File: config.mk
export PLATFORM = ihp-sg13g2
export DESIGN_NAME = fcs_check_parallel
export DESIGN_NICKNAME = d
export VERILOG_FILES = /design/src/rtl/fcs_check_parallel.sv
export SDC_FILE = /design/constraint.sdc
export NUM_CORES = 1
export LEC_CHECK = 0
export BUFFER_PORTS_ARGS = -buffer_cell sg13g2_buf_2
export CORE_AREA = 18 18 144 147
export CTS_CLUSTER_DIAMETER = 120
export DETAILED_ROUTE_END_ITERATION = 12
export DIE_AREA = 0 0 162 165
export GPL_ROUTABILITY_DRIVEN = 0
export PLACE_DENSITY = 0.81
export REMOVE_ABC_BUFFERS = 1
export SLEW_MARGIN = 20
export SYNTH_ARGS = -nofsm -noshare
export SYNTH_HDL_FRONTEND = slang
export SYNTH_SLANG_ARGS = --single-unit
File: constraint.sdc
create_clock -name clk -period 3.18 [get_ports clk]
set_clock_uncertainty 0.2 [all_clocks]
set_input_delay 0 -clock clk [delete_from_list [all_inputs] [get_ports clk]]
set_output_delay 0 -clock clk [all_outputs]
set_load 0.02 [all_outputs]
File: src/rtl/fcs_check_parallel.sv
// Ethernet FCS (CRC-32) receive checker, 1/2/4/8 bits per word, with runt and abort detection.
// Verdict registered one cycle after the last FCS word; data_valid low is a pure stall, no backpressure.
module fcs_check_parallel #(
  parameter int DATA_WIDTH      = 8,
  parameter int MIN_FRAME_BYTES = 60,
  parameter int COUNT_WIDTH     = 16
) (
  input  logic                   clk,
  input  logic                   reset_n,
  input  logic                   data_valid,
  input  logic                   start_of_frame,
  input  logic                   end_of_frame,
  input  logic [DATA_WIDTH-1:0]  data_in,
  output logic                   result_valid,
  output logic                   fcs_error,
  output logic                   runt_error,
  output logic                   frame_aborted,
  output logic [COUNT_WIDTH-1:0] error_count
);

  localparam logic [31:0] POLY      = 32'h04C11DB7;
  localparam int          FCS_WORDS = 32 / DATA_WIDTH;
  localparam int          MIN_WORDS = MIN_FRAME_BYTES * 8 / DATA_WIDTH;
  localparam int          LEN_W     = (MIN_WORDS > 0) ? $clog2(MIN_WORDS + 1) : 1;
  localparam logic [LEN_W-1:0] LEN_MAX  = LEN_W'(MIN_WORDS);
  localparam logic [5:0]       FCS_LAST = 6'(FCS_WORDS - 1);

  localparam logic [1:0] ST_IDLE = 2'd0;
  localparam logic [1:0] ST_DATA = 2'd1;
  localparam logic [1:0] ST_FCS  = 2'd2;

  if (DATA_WIDTH != 1 && DATA_WIDTH != 2 && DATA_WIDTH != 4 && DATA_WIDTH != 8) begin : g_bad_width
    $error("fcs_check_parallel: DATA_WIDTH must be 1, 2, 4 or 8");
  end

  function automatic logic [31:0] crc_step(input logic [31:0] c, input logic [DATA_WIDTH-1:0] d);
    logic [31:0] r;
    r = c;
    for (int i = 0; i < DATA_WIDTH; i++) begin
      r = {r[30:0], 1'b0} ^ ((r[31] ^ d[i]) ? POLY : 32'd0);
    end
    return r;
  endfunction

  logic [1:0]       state_q;
  logic [31:0]      crc_q;
  logic [LEN_W-1:0] len_q;
  logic [5:0]       fcnt_q;
  logic             runt_q;

  logic             new_frame;
  logic             abort;
  logic             enter_fcs;
  logic             fcs_word;
  logic             finish;
  logic [31:0]      crc_next;
  logic             crc_bad;
  logic [LEN_W-1:0] len_base;
  logic [LEN_W-1:0] len_next;
  logic             runt_next;

  always_comb begin
    new_frame = data_valid && start_of_frame;
    abort     = new_frame && (state_q != ST_IDLE);
    enter_fcs = data_valid && end_of_frame && (new_frame || state_q == ST_DATA);
    // The end_of_frame word and everything after it in FCS are complemented before the CRC.
    fcs_word  = enter_fcs || (state_q == ST_FCS && !new_frame);
    finish    = data_valid && !new_frame && (state_q == ST_FCS) && (fcnt_q == FCS_LAST);
    crc_next  = crc_step(new_frame ? 32'hFFFF_FFFF : crc_q, fcs_word ? ~data_in : data_in);
    crc_bad   = |crc_next;
    len_base  = new_frame ? '0 : len_q;
    len_next  = (len_base < LEN_MAX) ? len_base + LEN_W'(1) : len_base;
    runt_next = len_base < LEN_MAX;
  end

  always_ff @(posedge clk or negedge reset_n) begin
    if (!reset_n) begin
      state_q <= ST_IDLE;
      crc_q   <= 32'd0;
      len_q   <= '0;
      fcnt_q  <= 6'd0;
      runt_q  <= 1'b0;
    end else if (data_valid) begin
      if (new_frame) begin
        crc_q <= crc_next;
        if (end_of_frame) begin
          state_q <= ST_FCS;
          fcnt_q  <= 6'd1;
          runt_q  <= runt_next;
        end else begin
          state_q <= ST_DATA;
          len_q   <= len_next;
        end
      end else begin
        case (state_q)
          ST_DATA: begin
            crc_q <= crc_next;
            if (end_of_frame) begin
              state_q <= ST_FCS;
              fcnt_q  <= 6'd1;
              runt_q  <= runt_next;
            end else begin
              len_q <= len_next;
            end
          end
          ST_FCS: begin
            crc_q <= crc_next;
            if (finish) state_q <= ST_IDLE;
            else        fcnt_q  <= fcnt_q + 6'd1;
          end
          default: ;
        endcase
      end
    end
  end

  always_ff @(posedge clk or negedge reset_n) begin
    if (!reset_n) begin
      result_valid  <= 1'b0;
      fcs_error     <= 1'b0;
      runt_error    <= 1'b0;
      frame_aborted <= 1'b0;
      error_count   <= '0;
    end else begin
      result_valid <= finish || abort;
      if (finish) begin
        fcs_error     <= crc_bad;
        runt_error    <= runt_q;
        frame_aborted <= 1'b0;
      end else if (abort) begin
        fcs_error     <= 1'b0;
        runt_error    <= 1'b0;
        frame_aborted <= 1'b1;
      end
      if (((finish && (crc_bad || runt_q)) || abort) && !(&error_count)) begin
        error_count <= error_count + COUNT_WIDTH'(1);
      end
    end
  end

endmodule

==> results.json <==
{
  "crit_required_ns": 3.19,
  "die_w_microns": 162,
  "peakVddDrop_uv": 9837,
  "synth.avg_cell_area_sq_um": 15.10,
  "fmax_mhz": 339.8,
  "detail-route-antenna-nets": 0,
  "arrival_ns": 2.95,
  "path_clk_slew_ns": 0.03,
  "end_kind": "flip-flop",
  "overflow": 0,
  "rsz0062_at_grt": "no",
  "fin_nets": 668,
  "row_count": 33,
  "drv_fanout": 1,
  "path_class": "input pin to flip-flop",
  "mostFrequentLayoutCells": "xnor2_1 (95), dfrbpq_1 (67), nand2_1 (65), o21ai_1 (56), nor2_1 (39)",
  "ctsResizeCount": 0,
  "synth.area.mux_share_pct": 4.032,
  "start_util_pct": 57.37,
  "cts_max_path_buffers": 2,
  "ff2ff_setup_slack_ns": 0.25,
  "wl_microns": 18150,
  "clkPwrFrac_pct": 14.4,
  "route.detailed.drc": 0,
  "violations": "max-fanout violations",
  "vias_per_cell": 6.833,
  "power.share.switching_pct": 37.10,
  "grt_pass1_vias": 4397,
  "dieHeight_microns": 165,
  "ys_types": 34,
  "grt.total_usage_pct": 9.528,
  "synth_largest_area_cell": "dfrbpq_1",
  "synth_simple_gate_area_share_pct": 23.00,
  "final_layout_size_suffix_gt1_share_pct": 8.559,
  "synthesis.area_sq_um": 8999,
  "synth_compound_area_share_pct": 10.66,
  "hp-class": "input pin to async pin",
  "startpoint_type": "input pin",
  "p_comb_share_pct": 48.3,
  "relSlewSlack_pct": 82.56,
  "core_area_sq_um": 15690,
  "clkLatencyLatePin_ns": 0.34,
  "status": "finished with violations",
  "fin_area_sq_um": 9785,
  "netlist_top_cells_area": "dfrbpq_1 (36%), xnor2_1 (15%), o21ai_1 (5.6%)",
  "netlist_instances": 596,
  "vias": 4551,
  "cp_max_fo": 8,
  "finalSetupTns_ns": 0,
  "maxSlewViolCount": 0,
  "ys_warn_count": 1,
  "antenna_found_initial": 0,
  "min_period_ns": 2.943,
  "p_sw_mw": 1.703,
  "cts_sinks": 67,
  "holdWs_ns": 0.05001,
  "wl_per_cell_microns": 27.26,
  "placed_area_sq_um": 9094,
  "cts_setup_buffers": 0,
  "r2r_cells": 11,
  "synth_comb_area_leader": "simple AND/OR/NAND/NOR gates",
  "io_pins": 33,
  "fin_crit_sh_pct": 92.55,
  "hpwl_microns": 14030,
  "worst_pin_slew_ns": 0.4374,
  "dieArea_sq_um": 26730,
  "final_common_cell": "xnor2_1",
  "cts_tree": "done",
  "finalSetupViolations": 0,
  "pwr-share-seq_pct": 37.3,
  "cts_buffers": 17,
  "drtIter0Drc": 330,
  "grt_max_degree": 17,
  "ys_ff_latch": 67,
  "r2r-end": "error_count[5]",
  "synth_xor_area_share_pct": 19.84,
  "synth_top_area_share_pct": 36.47,
  "startpoint": "start_of_frame",
  "h-tree-depth": 4,
  "num_tap_cells": 0,
  "io_buffers": 32,
  "grt_pass1_wl_microns": 28890,
  "firstDrtPassIters": 5,
  "p_int_mw": 2.887,
  "r2r_start": "crc_q[31]",
  "report.final.hold_viol_count": 0,
  "p_per_area_nw_per_um2": 469.2,
  "drv.max_cap_violation_count": 0,
  "dp_cells": 622,
  "syn2layout_area_growth_pct": 8.730,
  "finalNonFillerCells": 666,
  "seq_area_frac_synth_pct": 36.47,
  "antenna_cells": 0,
  "cts_root_buf": "buf_4",
  "p_leak_nw": 422.9
}
-- final cells by class --
cell class	instances	area, sq um
fillers	821	5902
clock inverters	13	70.76
inverters	13	70.76
multi-input cells	474	5178
clock buffers	17	391.9
flip-flops and latches	67	3282
repair buffers	82	791.1
-- flip-flops by register name, summed over array words and instances (netlist names) --
| name | flops |
|---|---|
| error_count | 16 |
| state_q | 2 |
| result_valid | 1 |
| runt_q | 1 |
| frame_aborted | 1 |
| len_q | 6 |
| fcnt_q | 6 |
| crc_q | 32 |
| fcs_error | 1 |
| runt_error | 1 |
-- synth_stat cells, drive strengths merged --
library cell / count
nand3: 31
nand2b: 8
nor4: 11
a21o: 5
dfrbpq: 67
mux2: 20
nor2b: 1
xnor2: 95
xor2: 28
or2: 3
nand4: 20
inv: 13
nand2: 66
and3: 6
or4: 1
and4: 9
or3: 4
nor3: 14
o21ai: 56
nor2: 40
a21oi: 30
and2: 14
buf: 42
a22oi: 8
a221oi: 2
nand3b: 2
-- logic make-up after synthesis --
family / after synthesis
multiplexers: 20
flip-flops: 67
AND/OR/NAND/NOR: 230
XOR/XNOR: 123
AO/OA/AOI/OAI: 101
buffers and inverters: 55
-- worst max path at each step --
| stage | slack [ns] | cells past startpoint | end |
|---|---|---|---|
| floorplan | 0.46 | 5 | fcnt_q[1] |
| global placement | 0.43 | 11 | error_count[8] |
| detailed placement | 0.33 | 11 | error_count[8] |
| CTS | 0.29 | 11 | error_count[5] |
| global route | 0.02 | 11 | error_count[5] |
| finish | 0.24 | 15 | error_count[5] |
-- worst max-delay path: stages --
cell,delay (ns)
dlygate4sd3_1,0.37
buf_2,0.11
buf_2,0.12
and2_1,0.16
buf_2,0.14
o21ai_1,0.23
a22oi_1,0.20
nor2_2,0.24
xnor2_1,0.28
mux2_1,0.23
nor4_2,0.12
nand4_1,0.40
buf_4,0.20
nand3_1,0.06
xnor2_1,0.10
-- routing by layer --
layer	routed length, microns	vias to the layer above	track usage (%)
Metal2	8818	2081	24.80
Metal4	1464	6	0.5901
Metal5	36	-	0
Metal3	7834	240	14.15
Metal1	-	2224	-
-- power by group through the flow --
stage / Combinational (mW) / Sequential [mW] / Clock, mW
finish: 2.22 / 1.71 / 0.662
global route: 2.41 / 1.73 / 0.713
CTS: 2.18 / 1.71 / 0.671
detailed placement: 2.13 / 1.72 / 0
global placement: 2.08 / 1.71 / 0
floorplan: 1.64 / 1.68 / 0
-- timing repair --
| item | in CTS | in global routing |
|---|---|---|
| endpoints found under the setup margin | 0 | 0 |
| hold buffers | 14 | 0 |
| hold endpoints to repair | 44 | 0 |
-- stage by stage --
stage / setup WS, ns / util, % / total power [mW]
floorplan: 0.4644 / - / 3.318
global placement: 0.4269 / 57.97 / 3.788
detailed placement: 0.3309 / 57.97 / 3.848
CTS: 0.2940 / 62.38 / 4.557
global route: 0.02219 / 62.38 / 4.860
finish: 0.2368 / 62.38 / 4.591
Note: power is estimated with default switching activity, not from simulation.
